--- config.mk ---
export PLATFORM = asap7
export DESIGN_NAME = multicycle_controller
export DESIGN_NICKNAME = d
export VERILOG_FILES = /design/src/rtl/multicycle_controller.sv
export SDC_FILE = /design/constraint.sdc
export NUM_CORES = 1
export LEC_CHECK = 0
export ABC_AREA = 1
export BUFFER_PORTS_ARGS = -buffer_cell BUFx2_ASAP7_75t_R
export CORE_MARGIN = 1
export CORE_UTILIZATION = 50
export CORNER = TC
export CTS_CLUSTER_SIZE = 14
export DETAILED_ROUTE_END_ITERATION = 6
export GPL_TIMING_DRIVEN = 0
export PLACE_DENSITY = 0.76
export SYNTH_ARGS = -nofsm -noshare
export SYNTH_HDL_FRONTEND = slang
export SYNTH_SLANG_ARGS = --single-unit
--- constraint.sdc ---
# times in ps, capacitances in fF
create_clock -name clk -period 685 [get_ports clk]
set_clock_uncertainty 15 [all_clocks]
set_input_delay 34.25 -clock clk [delete_from_list [all_inputs] [get_ports clk]]
set_output_delay 34.25 -clock clk [all_outputs]
set_load 2 [all_outputs]
--- src/rtl/multicycle_controller.sv ---
// Multicycle MIPS control unit: sequences fetch/decode/execute/memory/writeback
// and drives every datapath select and write enable from the current state.
module multicycle_controller #(
    parameter int CNT_W = 32
) (
    input  logic             clk,
    input  logic             reset_n,
    input  logic [5:0]       opcode,
    input  logic [5:0]       funct,
    input  logic             zero,
    input  logic             mem_ready,
    output logic             iord,
    output logic             mem_write,
    output logic             ir_write,
    output logic             reg_dst,
    output logic             memto_reg,
    output logic             reg_write,
    output logic             alu_src_a,
    output logic [1:0]       alu_src_b,
    output logic [2:0]       alu_control,
    output logic [1:0]       pc_src,
    output logic             pc_en,
    output logic             illegal_op,
    output logic [3:0]       state,
    output logic [CNT_W-1:0] instr_count
);

    typedef enum logic [3:0] {
        S_FETCH  = 4'd0,
        S_DECODE = 4'd1,
        S_MEMADR = 4'd2,
        S_MEMRD  = 4'd3,
        S_MEMWB  = 4'd4,
        S_MEMWR  = 4'd5,
        S_EXEC   = 4'd6,
        S_ALUWB  = 4'd7,
        S_BRANCH = 4'd8,
        S_ADDIEX = 4'd9,
        S_ADDIWB = 4'd10,
        S_JUMP   = 4'd11
    } state_t;

    localparam logic [5:0] OP_RTYPE = 6'b000000;
    localparam logic [5:0] OP_LW    = 6'b100011;
    localparam logic [5:0] OP_SW    = 6'b101011;
    localparam logic [5:0] OP_BEQ   = 6'b000100;
    localparam logic [5:0] OP_ADDI  = 6'b001000;
    localparam logic [5:0] OP_J     = 6'b000010;

    localparam logic [5:0] F_ADD = 6'b100000;
    localparam logic [5:0] F_SUB = 6'b100010;
    localparam logic [5:0] F_AND = 6'b100100;
    localparam logic [5:0] F_OR  = 6'b100101;
    localparam logic [5:0] F_SLT = 6'b101010;

    localparam logic [2:0] ALU_ADD = 3'b010;
    localparam logic [2:0] ALU_SUB = 3'b110;
    localparam logic [2:0] ALU_AND = 3'b000;
    localparam logic [2:0] ALU_OR  = 3'b001;
    localparam logic [2:0] ALU_SLT = 3'b111;

    state_t cur_state;
    state_t nxt_state;

    logic funct_ok;
    logic decode_bad;
    logic retire;

    logic mem_write_c;
    logic ir_write_c;
    logic reg_write_c;
    logic pc_en_c;

    assign funct_ok = (funct == F_ADD) || (funct == F_SUB) ||
                      (funct == F_AND) || (funct == F_OR)  ||
                      (funct == F_SLT);

    // Decode-time legality: anything that DECODE sends straight back to FETCH
    always_comb begin
        decode_bad = 1'b0;
        if (cur_state == S_DECODE) begin
            unique case (opcode)
                OP_RTYPE: decode_bad = !funct_ok;
                OP_LW, OP_SW, OP_BEQ, OP_ADDI, OP_J: decode_bad = 1'b0;
                default:  decode_bad = 1'b1;
            endcase
        end
    end

    // An instruction retires on its final transition back into FETCH
    assign retire = (cur_state == S_MEMWB)  ||
                    (cur_state == S_MEMWR && mem_ready) ||
                    (cur_state == S_ALUWB)  ||
                    (cur_state == S_BRANCH) ||
                    (cur_state == S_ADDIWB) ||
                    (cur_state == S_JUMP);

    // State register
    always_ff @(posedge clk or negedge reset_n) begin
        if (!reset_n) cur_state <= S_FETCH;
        else          cur_state <= nxt_state;
    end

    // Illegal-instruction pulse and retired-instruction counter
    always_ff @(posedge clk or negedge reset_n) begin
        if (!reset_n) begin
            illegal_op  <= 1'b0;
            instr_count <= '0;
        end else begin
            illegal_op <= decode_bad;
            if (retire) instr_count <= instr_count + 1'b1;
        end
    end

    // Next-state logic
    always_comb begin
        nxt_state = S_FETCH;
        unique case (cur_state)
            S_FETCH:  nxt_state = mem_ready ? S_DECODE : S_FETCH;
            S_DECODE: begin
                unique case (opcode)
                    OP_RTYPE: nxt_state = funct_ok ? S_EXEC : S_FETCH;
                    OP_LW,
                    OP_SW:    nxt_state = S_MEMADR;
                    OP_BEQ:   nxt_state = S_BRANCH;
                    OP_ADDI:  nxt_state = S_ADDIEX;
                    OP_J:     nxt_state = S_JUMP;
                    default:  nxt_state = S_FETCH;
                endcase
            end
            S_MEMADR: nxt_state = (opcode == OP_LW) ? S_MEMRD : S_MEMWR;
            S_MEMRD:  nxt_state = mem_ready ? S_MEMWB : S_MEMRD;
            S_MEMWR:  nxt_state = mem_ready ? S_FETCH : S_MEMWR;
            S_EXEC:   nxt_state = S_ALUWB;
            S_ADDIEX: nxt_state = S_ADDIWB;
            default:  nxt_state = S_FETCH;
        endcase
    end

    // Output decode from the current state
    always_comb begin
        iord        = 1'b0;
        mem_write_c = 1'b0;
        ir_write_c  = 1'b0;
        reg_dst     = 1'b0;
        memto_reg   = 1'b0;
        reg_write_c = 1'b0;
        alu_src_a   = 1'b0;
        alu_src_b   = 2'b00;
        alu_control = ALU_ADD;
        pc_src      = 2'b00;
        pc_en_c     = 1'b0;
        unique case (cur_state)
            S_FETCH: begin
                alu_src_b  = 2'b01;
                ir_write_c = mem_ready;
                pc_en_c    = mem_ready;
            end
            S_DECODE: alu_src_b = 2'b11;
            S_MEMADR: begin
                alu_src_a = 1'b1;
                alu_src_b = 2'b10;
            end
            S_MEMRD: iord = 1'b1;
            S_MEMWB: begin
                memto_reg   = 1'b1;
                reg_write_c = 1'b1;
            end
            S_MEMWR: begin
                iord        = 1'b1;
                mem_write_c = 1'b1;
            end
            S_EXEC: begin
                alu_src_a = 1'b1;
                unique case (funct)
                    F_SUB:   alu_control = ALU_SUB;
                    F_AND:   alu_control = ALU_AND;
                    F_OR:    alu_control = ALU_OR;
                    F_SLT:   alu_control = ALU_SLT;
                    default: alu_control = ALU_ADD;
                endcase
            end
            S_ALUWB: begin
                reg_dst     = 1'b1;
                reg_write_c = 1'b1;
            end
            S_BRANCH: begin
                alu_src_a   = 1'b1;
                alu_control = ALU_SUB;
                pc_src      = 2'b01;
                pc_en_c     = zero;
            end
            S_ADDIEX: begin
                alu_src_a = 1'b1;
                alu_src_b = 2'b10;
            end
            S_ADDIWB: reg_write_c = 1'b1;
            S_JUMP: begin
                pc_src  = 2'b10;
                pc_en_c = 1'b1;
            end
            default: begin
                alu_control = ALU_ADD;
            end
        endcase
    end

    // Enables are blocked combinationally so nothing writes while reset is low
    assign mem_write = mem_write_c & reset_n;
    assign ir_write  = ir_write_c  & reset_n;
    assign reg_write = reg_write_c & reset_n;
    assign pc_en     = pc_en_c     & reset_n;
    assign state     = cur_state;

endmodule

### Yosys cells after proc, flatten, opt, wreduce, memory -nomap -nowiden

Cells that the tools add are included.

* bits in registers: 37
* input bits: 16
* output and inout bits: 52

* $add $sub $neg: 1
* equality and inequality tests: 21
* muxes and demuxes: 21
* bitwise logic cells: 4
* reductions and logical operators: 19

Operators by type and width (number)
* $eq 6x6->1 const B: 7
* $add 32x1->32 const B: 1
* $pmux 4 s7: 1
* $pmux 4 s5: 1
* $eq 4x3->1 const B: 4
* $eq 4x4->1 const B: 4
* $mux 3: 4
* $pmux 3 s4: 1
* $logic_or 1x1->1: 9
* $mux 1: 9
* $eq 4x2->1 const B: 2
* $eq 6x2->1 const B: 1
* $eq 6x3->1 const B: 1
* $eq 6x4->1 const B: 1
* $logic_not 6->1: 1
* $pmux 2 s3: 1
* $pmux 3 s2: 1
* $reduce_or 2->1: 3
* $reduce_or 5->1: 1
* $and 1x1->1: 4
* $eq 4x1->1 const B: 1
* $logic_not 4->1: 1
* $pmux 2 s2: 1
* $reduce_or 4->1: 1
* 5 further kinds: 5

### Longest topological paths before layout

Gate-level depths: netlist of the first run.

* depth in word-level cells: 8
* depth in mapped cells: 9
* mapped depth without buffers: 9

### Least setup slack after synthesis of the first run

OpenSTA, ideal clock, no wires.

* path type: register to register
* start: register cur_state[3] (netlist: state[3])
* end: register instr_count[8]
* library setup time: 24.8 ps
* data arrival time: 283.9 ps
* data required time: 645.2 ps
* setup slack: 361.3 ps
* stages on the path, launching flop included: 9
* buffers on the path: 0
* clock period less this slack: 323.7 ps
* path through: DFFASRHQNx1 INVx3 NOR2x2 NAND2x2 OAI21x1 NOR2x2 NOR2x2 AND3x4 XOR2x1

* longest elaborated chain between the ends: 7

Ends and longest elaborated chain
* start: declaration: RTL line 62 `state_t cur_state;`
* start signal: assignment: RTL line 101 `else cur_state <= nxt_state;`
* $eq 4x3->1: RTL line 92 `(cur_state == S_MEMWR && mem_ready) ||`
* $logic_and 1x1->1: RTL line 92
* $logic_or 1x1->1: RTL line 91 `assign retire = (cur_state == S_MEMWB) ||`
* $logic_or 1x1->1: RTL line 92
* $logic_or 1x1->1: RTL line 93 `(cur_state == S_ALUWB) ||`
* $logic_or 1x1->1: RTL line 94 `(cur_state == S_BRANCH) ||`
* $logic_or 1x1->1 (*): RTL line 95 `(cur_state == S_ADDIWB) ||`
* end signal: assignment: RTL line 111 `if (retire) instr_count <= instr_count + 1'b1;`
* end: declaration: RTL line 25 `output logic [CNT_W-1:0] instr_count`

Mark *: on every way between the ends. The rest lies on a longest branch, timed or not.
A chain may end at the register's enable or synchronous reset.

### Final worst setup path of the first run

Same ends and word-level chain as after synthesis.

==> run_results.csv, run 1 <==
group,metric,value,unit
die,fp-row-count,31,
cells_and_area,final_cells,458,
global_route,grt_overflow,0,
sta,fin_setup_tns,0,ps
synth,synth_fa_ha_area_share,0,%
global_route,grt_pass1_wl,1160,µm
placed_design,portBuffers,67,
die,die_x,10.6,µm
clock_tree,clkTransAtPathRegs,37,ps
synth,synth.distinct_cells,28,
route,wl_m4,61,µm
placed_design,hpwl,581,µm
clock_tree,clock_latency,54,ps
route,drt_iter0_drc,87,
critical_path,r2r-start,"state[3]",
critical_path,startpoint,"state[3]",
sta,drv_slew,0,
clock_tree,postCtsHoldBufs,2,
critical_path,path_cells,"INVx3 -> NOR2x2 -> NAND2x2 -> OAI21x1 -> NOR2x2 -> NOR2x2 -> AND3x4 -> XOR2x1",
die,fp.coreArea,71.9,µm²
global_route,grtUsageTotal,7.92,%
sta,max_freq,2910,MHz
outcome,outcome,"finished clean",
synth,syn_avg_cell_area,0.132,µm²
die,io_pins,68,
sta,hold_viol_final,0,
synth,syn_inst,283,
critical_path,cp_slowest_cell,"DFFASRHQNx1",
route,drc,0,
sta,worst_slew_pin_slew,179,ps
synth,synth_comb_area_leader,"simple AND/OR/NAND/NOR gates",
route,vias,2718,
synth,synth.top_cell.area_share,37.6,%
route,ant_nets,0,
global_route,grt_pass1_vias,2719,
placed_design,place_inst,448,
clock_tree,clkSinkCount,37,
clock_tree,cts.repair.resized,0,
synth,synth_xor_area_share,9.50,%
synth,ys_ff_latch,37,
route,vias_per_cell,5.93,
global_route,grt_max_degree,42,
synth,synth_compound_area_share,10.2,%
die,die_h,10.6,µm
clock_tree,cts_tree,"built",
critical_path,worstRegToRegCells,8,
synth,synth.area.top_cells,"DFFASRHQNx1 38%, XOR2x2 9.0%, NOR2x1 7.7%",
synth,synth_flop_cell,"DFFASRHQNx1",
synth,synth-seq-area-share,37.6,%
sta,period_share,50.2,%
critical_path,end_kind,"flop",
clock_tree,cts_setup_buffers,0,
die,die_area,113,µm²
critical_path,cp_common_cell,"NOR2x2",
critical_path,crit_arrival,366,ps
critical_path,rr_endpoint,"instr_count[8]",
sta,rsz0062_at_grt,"false",
synth,ys_top_cells_by_count,"52 x INVx1, 37 x DFFASRHQNx1, 33 x NOR2x1, 21 x XOR2x2",
clock_tree,cts_buffer_depth,2,
power,ir_worst_vdd,1.05,mV
cells_and_area,fin_util,64.5,%
clock_tree,root_buffer,"BUFx2",
route,dr.pass1.iters,2,
cells_and_area,insertedDiodeCount,0,
critical_path,rrSetupSlack,341,ps
power,p_leak,38.8,nW
synth,postSynth.asyncResetShare,100,%
route,avgRoutedWirePerCell,1.53,µm
placed_design,dpl_cell_area,45.6,µm²
sta,setup-violations-final,0,
critical_path,path_max_fanout,10,
synth,netlist_area,37.3,µm²
cells_and_area,drive_gt1_share,34.6,%
cells_and_area,areaGrowthSynthToFinish,24.2,%
route,routed_wl,700,µm
synth,synthSimpleGateAreaFrac,35.7,%
sta,relSlewSlack,43.9,%
placed_design,place.gp.congestion,0.531,
synth,yosysTopAreaCell,"DFFASRHQNx1",
worst_hold_path,hold_class,"primary input to asynchronous set/reset pin",
critical_path,critPathMaxStageDelay,88,ps
cells_and_area,design_area,46.3,µm²
critical_path,required,707,ps
route,route.m3.wl,349,µm
power,power_density,3000,nW/µm²
synth,yosysWarnings,1,
critical_path,cp-start-kind,"flop",
critical_path,critPathKind,"flop to flop",
clock_tree,cts_inserted_buffers,5,
synth,synth_most_common_cell,"INVx1",
sta,min_period,344,ps
route,m2_length,245,µm
job,max_cap_viol_count,0,
die,start_util,51.9,%
cells_and_area,nNetsFinal,411,
clock_tree,htreeDepth,2,
[per-layer routing]
layer | vias to the layer above | GRT usage [%] | part of all wire, %
M7 | - | 0 | 0
M6 | 0 | 0 | 0
M5 | 0 | 3.45 | 6.3
M4 | 50 | 2.31 | 8.7
M3 | 158 | 16.7 | 50
M2 | 1429 | 16.1 | 35
M1 | 1081 | - | -
[worst max-delay path by stage]
stage / end / slack [ps] / depth (start not counted)
2_1_floorplan: instr_count[8] / 361 / 8
3_3_place_gp: instr_count[8] / 343 / 8
3_5_place_dp: instr_count[8] / 342 / 8
4_1_cts: instr_count[8] / 340 / 8
5_1_grt: instr_count[17] / 329 / 8
6_report: instr_count[8] / 341 / 8
[cell families after synthesis]
kind of cell | after synthesis
and+or+nand+nor | 132
buffers and inverters | 57
DFF | 37
AOI/OAI and AO/OA | 34
xor gates and xnor gates | 22
other | 1
[per-stage QoR]
| stage | worst slack (ps) | power [mW] | hold slack (ps) |
|---|---|---|---|
| final | 341 | 0.139 | 6.37 |
| after floorplan | 361 | 0.0945 | -1.91 |
| after detailed placement | 342 | 0.108 | 48.5 |
| after CTS | 340 | 0.140 | 8.95 |
| after global placement | 343 | 0.107 | 46.5 |
| after global routing | 329 | 0.144 | 10.4 |
[area by class of cell]
class / instances / area (µm²)
clock buffer: 6 / 0.437
clock inverter: 2 / 0.175
fill: 442 / 25.5
inverter: 57 / 2.58
multi-input combinational: 188 / 20.7
sequential: 37 / 14.0
tap: 62 / 1.81
tie: 37 / 1.62
timing repair buffer: 69 / 5.03
[flip-flops by register name, indices dropped and copies added (netlist names)]
| name | cells |
|---|---|
| instr_count | 32 |
| illegal_op | 1 |
| state | 4 |
[power breakdown]
group	internal [mW]	leakage [nW]	switching, mW
clock network	0.0104	0.614	0.0228
logic	0.0186	31.6	0.0237
registers	0.0558	6.54	0.00752
total	0.0849	38.8	0.0540
[cells in the final DEF, fill, tap and decap left out, drive strengths merged, types with 8 or more instances in the layout]
cell type	Yosys	routed
BUF	0	75
INV	57	59
NOR2	39	39
DFFASRHQN	37	37
TIEHI	1	37
XOR2	22	22
NAND2	21	21
AND3	20	20
AND2	19	19
NAND3	12	12
OAI21	10	10
AO21	9	9
OR3	8	8
[critical path, delay by kind of cell (launching register included)]
kind / cells / cell delay, ps
compound gates: 1 / 32
xor+xnor: 1 / 20
buf+inv: 1 / 19
flops: 1 / 88
simple gates: 5 / 150
Note: power is estimated with default switching activity, not from simulation.
==> run 2, diff against run 1 <==
Clock period 685 ps to 320 ps, I/O delays scaled along.
==> run_results.csv, run 2 (synthesis results as in run 1) <==
group,metric,value,unit
sta,hold_viol_final,0,
clock_tree,root_buffer,"BUFx2",
critical_path,path_max_fanout,6,
critical_path,rr_endpoint,"instr_count[31]",
clock_tree,clkSinkCount,37,
sta,worst_slew_pin_slew,171,ps
clock_tree,clkTransAtPathRegs,31,ps
critical_path,required,342,ps
sta,min_period,313,ps
power,swShare,37.0,%
die,fp.coreArea,71.9,µm²
route,vias,2856,
placed_design,dp_slack,-23.6,ps
global_route,grt_max_degree,38,
clock_tree,cts_tree,"built",
clock_tree,cts_inserted_buffers,5,
route,drt_iter0_drc,44,
die,die_h,10.6,µm
route,vias_per_cell,5.95,
worst_hold_path,holdPathStages,5,
cells_and_area,areaGrowthSynthToFinish,30.2,%
power,pwr-share-comb,31.7,%
route,ant_nets,0,
sta,worst_slack,7.03,ps
critical_path,crit_arrival,335,ps
critical_path,rrSetupSlack,7,ps
critical_path,cp-start-kind,"flop",
cells_and_area,insertedDiodeCount,0,
die,start_util,51.9,%
route,avgRoutedWirePerCell,1.50,µm
die,die_x,10.6,µm
placed_design,portBuffers,67,
power,power_density,6370,nW/µm²
die,die_area,113,µm²
cells_and_area,layout_commonest_cell,"BUFx2",
clock_tree,clock_latency,54,ps
cells_and_area,nNetsFinal,433,
die,io_pins,68,
route,dr.pass1.iters,2,
route,routed_wl,722,µm
sta,max_freq,3200,MHz
sta,rsz0062_at_grt,"true",
job,max_cap_viol_count,0,
clock_tree,cts_buffer_depth,2,
placed_design,place.gp.congestion,0.530,
critical_path,critPathKind,"flop to flop",
global_route,grtUsageTotal,8.02,%
power,intPower,0.195,mW
power,ir_worst_vdd,2.27,mV
sta,setup-violations-final,0,
worst_hold_path,holdPathEnd,"state[1]",
cells_and_area,top_register,"instr_count",
placed_design,hpwl,566,µm
cells_and_area,final_cell_mix,"79 x BUFx2, 52 x INVx1, 37 x DFFASRHQNx1, 37 x TIEHIx1, 32 x NOR2x1",
global_route,grt_pass1_wl,1180,µm
cells_and_area,largest_reg_flops,32,
critical_path,worstRegToRegCells,9,
sta,drv_slew,0,
sta,period_share,97.8,%
power,power.total,0.309,mW
global_route,grt_pass1_vias,2751,
die,fp-row-count,31,
route,drc,0,
outcome,outcome,"finished clean",
power,netSwitchingPower,0.115,mW
worst_hold_path,min_from,"funct[3]",
power,pwr-share-clk,24.7,%
power,p_leak,43.5,nW
cells_and_area,fin_util,67.6,%
clock_tree,htreeDepth,2,
cells_and_area,drive_gt1_share,38.3,%
global_route,grt_overflow,0,
critical_path,end_kind,"flop",
critical_path,r2r-start,"state[2]",
power,power_frac_seq,43.6,%
worst_hold_path,hold_class,"primary input to flop",
sta,relSlewSlack,46.5,%
-- run 2: changes by cell type in the layout (fill, tap and decap cells not counted), sizes merged --
| cell | change |
|---|---|
| BUF | +23 |
| INV | -1 |
-- run 2: worst max-delay path, stage by stage (launching register included) --
cell	delay, ps
DFFASRHQNx1	85
INVx2	22
NOR2x2	21
NAND2x1	21
NAND2x2	18
OAI21x1	33
NOR2x2	21
BUFx6f	23
NAND3x1	13
XOR2x2	24
-- run 2: final cells by class --
| cell class | instances | area, µm² |
|---|---|---|
| Tap cell | 62 | 1.81 |
| Clock inverter | 1 | 0.0729 |
| Multi-Input combinational cell | 188 | 20.7 |
| Sequential cell | 37 | 14.0 |
| Clock buffer | 7 | 0.612 |
| Fill cell | 418 | 23.3 |
| Timing Repair Buffer | 91 | 7.13 |
| Tie cell | 37 | 1.62 |
| Inverter | 57 | 2.60 |
-- run 2: worst max path at each step --
stage	startpoint	depth (start not counted)	slack, ps	to
3_3_place_gp	state[3]	8	-20	instr_count[8]
3_5_place_dp	state[3]	8	-24	instr_count[8]
4_1_cts	instr_count[6]	8	2	instr_count[23]
6_report	state[2]	9	7	instr_count[31]
2_1_floorplan	state[3]	8	-2	instr_count[8]
5_1_grt	state[2]	9	-2	instr_count[31]
-- run 2: power groups by stage --
stage                     Sequential [mW]  Clock, mW  Combinational (mW)
after floorplan                     0.138          0              0.0643
after global placement              0.139          0              0.0898
after detailed placement            0.140          0              0.0907
after CTS                           0.135     0.0777              0.0967
after global routing                0.136     0.0816               0.103
final                               0.135     0.0763              0.0981
-- run 2: per-stage QoR --
| stage | cell area [µm²] | setup TNS [ps] | std cells | hold slack, ps |
|---|---|---|---|---|
| after CTS | 48.1 | 0 | 475 | 0.208 |
| after floorplan | 38.9 | -2.25 | 319 | -20.2 |
| after global placement | 45.6 | -95.5 | 448 | 38.2 |
| after detailed placement | 45.6 | -125 | 448 | 39.7 |
| after global routing | 48.6 | -4.87 | 480 | 0.903 |
| final | 48.6 | 0 | 480 | 1.46 |
-- run 2: metal layers --
metal	vias to the layer above	routed length, µm	GRT usage, %
M1	1125	-	-
M4	48	63	2.52
M3	141	367	16.9
M5	0	38	3.08
M6	0	0	0
M7	-	0	0
M2	1542	252	16.6
-- run 2: repair_timing --
item                                   CTS  global route
pin swaps                                3             5
gates resized for setup                  1             1
setup endpoints to repair               20             6
setup buffers                           13             5
endpoints found under the hold margin   39             0
hold buffers                             6             0
==> run 3, diff against run 2 <==
Settings changed: HOLD_SLACK_MARGIN set to 12.0.
==> run_results.csv, run 3 (synthesis results as in run 1) <==
group,metric,value,unit
power,power_frac_seq,43.4,%
global_route,grt_max_degree,38,
power,intPower,0.196,mW
critical_path,required,343,ps
cells_and_area,areaGrowthSynthToFinish,31.8,%
die,fp.coreArea,71.9,µm²
power,power_density,6320,nW/µm²
cells_and_area,fin_util,68.4,%
critical_path,rrSetupSlack,7,ps
job,max_cap_viol_count,0,
cells_and_area,layout_commonest_cell,"BUFx2",
placed_design,place.gp.congestion,0.530,
critical_path,path_max_fanout,6,
clock_tree,cts_inserted_buffers,5,
sta,period_share,97.8,%
clock_tree,clock_latency,54,ps
sta,worst_slew_pin_slew,172,ps
global_route,grt_pass1_vias,2779,
clock_tree,root_buffer,"BUFx2",
critical_path,crit_arrival,335,ps
route,vias,2901,
clock_tree,clkTransAtPathRegs,34,ps
critical_path,r2r-start,"state[2]",
sta,drv_slew,0,
route,m2_length,254,µm
critical_path,critPathKind,"flop to flop",
die,io_pins,68,
placed_design,hpwl,566,µm
clock_tree,cts_tree,"built",
route,routed_wl,726,µm
cells_and_area,fillCellCount,414,
sta,fin_setup_tns,0,ps
power,netSwitchingPower,0.115,mW
power,pwr-share-clk,24.5,%
cells_and_area,final_cells,488,
cells_and_area,final_cell_mix,"87 x BUFx2, 52 x INVx1, 37 x DFFASRHQNx1, 37 x TIEHIx1, 32 x NOR2x1",
route,ant_nets,0,
die,die_area,113,µm²
cells_and_area,top_register,"instr_count",
sta,rsz0062_at_grt,"true",
route,drt_iter0_drc,30,
cells_and_area,drive_gt1_share,39.4,%
global_route,grt_pass1_wl,1180,µm
placed_design,place_inst,448,
critical_path,rr_endpoint,"instr_count[31]",
placed_design,portBuffers,67,
cells_and_area,largest_reg_flops,32,
clock_tree,htreeDepth,2,
power,pwr-share-comb,32.1,%
route,drc,0,
clock_tree,clkSinkCount,37,
power,p_leak,44.3,nW
route,dr.pass1.iters,2,
die,die_h,10.6,µm
power,ir_worst_vdd,2.27,mV
route,avgRoutedWirePerCell,1.49,µm
sta,hold_ws,12.0,ps
sta,relSlewSlack,46.2,%
sta,hold_viol_final,0,
clock_tree,cts_buffer_depth,2,
die,fp-row-count,31,
critical_path,worstRegToRegCells,9,
route,route.m3.wl,371,µm
route,wl_m4,63,µm
sta,max_freq,3200,MHz
die,start_util,51.9,%
cells_and_area,nNetsFinal,441,
sta,setup-violations-final,0,
critical_path,cp-start-kind,"flop",
worst_hold_path,hold_class,"primary input to asynchronous set/reset pin",
sta,min_period,313,ps
route,vias_per_cell,5.94,
cells_and_area,insertedDiodeCount,0,
critical_path,end_kind,"flop",
die,die_x,10.6,µm
global_route,grtUsageTotal,8.07,%
global_route,grt_overflow,0,
power,swShare,37.0,%
outcome,outcome,"finished clean",
run 3: cell count changes in the layout (fill, tap and decap cells not counted):
cell	change
BUFx2	+8
run 3: critical path, stage by stage, from the launching register on:
cell         delay (ps)
DFFASRHQNx1          85
INVx2                23
NOR2x2               21
NAND2x1              21
NAND2x2              18
OAI21x1              33
NOR2x2               21
BUFx6f               23
NAND3x1              13
XOR2x2               24
run 3: worst max-delay path by stage:
stage,start,to
after global routing,state[2],instr_count[31]
after floorplan,state[3],instr_count[8]
after detailed placement,state[3],instr_count[8]
after CTS,instr_count[6],instr_count[23]
final,state[2],instr_count[31]
after global placement,state[3],instr_count[8]
run 3: stage by stage:
stage / cell area [µm²] / power (mW) / setup WS, ps
global placement: 45.6 / 0.229 / -19.7
CTS: 48.7 / 0.311 / 1.74
floorplan: 38.9 / 0.202 / -2.25
finish: 49.2 / 0.311 / 7.05
global route: 49.2 / 0.321 / -2.44
detailed placement: 45.6 / 0.230 / -23.6
run 3: power by group through the flow:
stage,sequential (mW),combinational [mW],clock (mW)
global placement,0.139,0.0898,0
CTS,0.135,0.0982,0.0777
global route,0.136,0.104,0.0816
finish,0.135,0.0997,0.0763
floorplan,0.138,0.0643,0
detailed placement,0.140,0.0907,0
run 3: layout make-up:
| cell class | instances | area, µm² | area share [%] |
|---|---|---|---|
| well taps | 62 | 1.81 | 3.68 |
| clock buffers | 7 | 0.612 | 1.25 |
| clock inverters | 1 | 0.0729 | 0.148 |
| multi-input cells | 188 | 20.7 | 42.1 |
| flip-flops and latches | 37 | 14.0 | 28.5 |
| repair buffers | 99 | 7.71 | 15.7 |
| inverters | 57 | 2.60 | 5.28 |
| tie cells | 37 | 1.62 | 3.29 |
run 3: what timing repair did:
action | CTS | global route
hold endpoints to repair | 42 | 0
setup buffers | 13 | 5
setup endpoints to repair | 20 | 6
gates resized for setup | 1 | 1
hold buffers | 14 | 0
pin swaps | 3 | 5
run 3: layer usage:
| layer | global-route usage, % | part of all wire (%) | vias up |
|---|---|---|---|
| M5 | 3.00 | 5.1 | 0 |
| M3 | 17.1 | 51 | 137 |
| M2 | 16.6 | 35 | 1573 |
| M7 | 0 | 0 | - |
| M4 | 2.60 | 8.7 | 50 |
| M6 | 0 | 0 | 0 |
| M1 | - | - | 1141 |
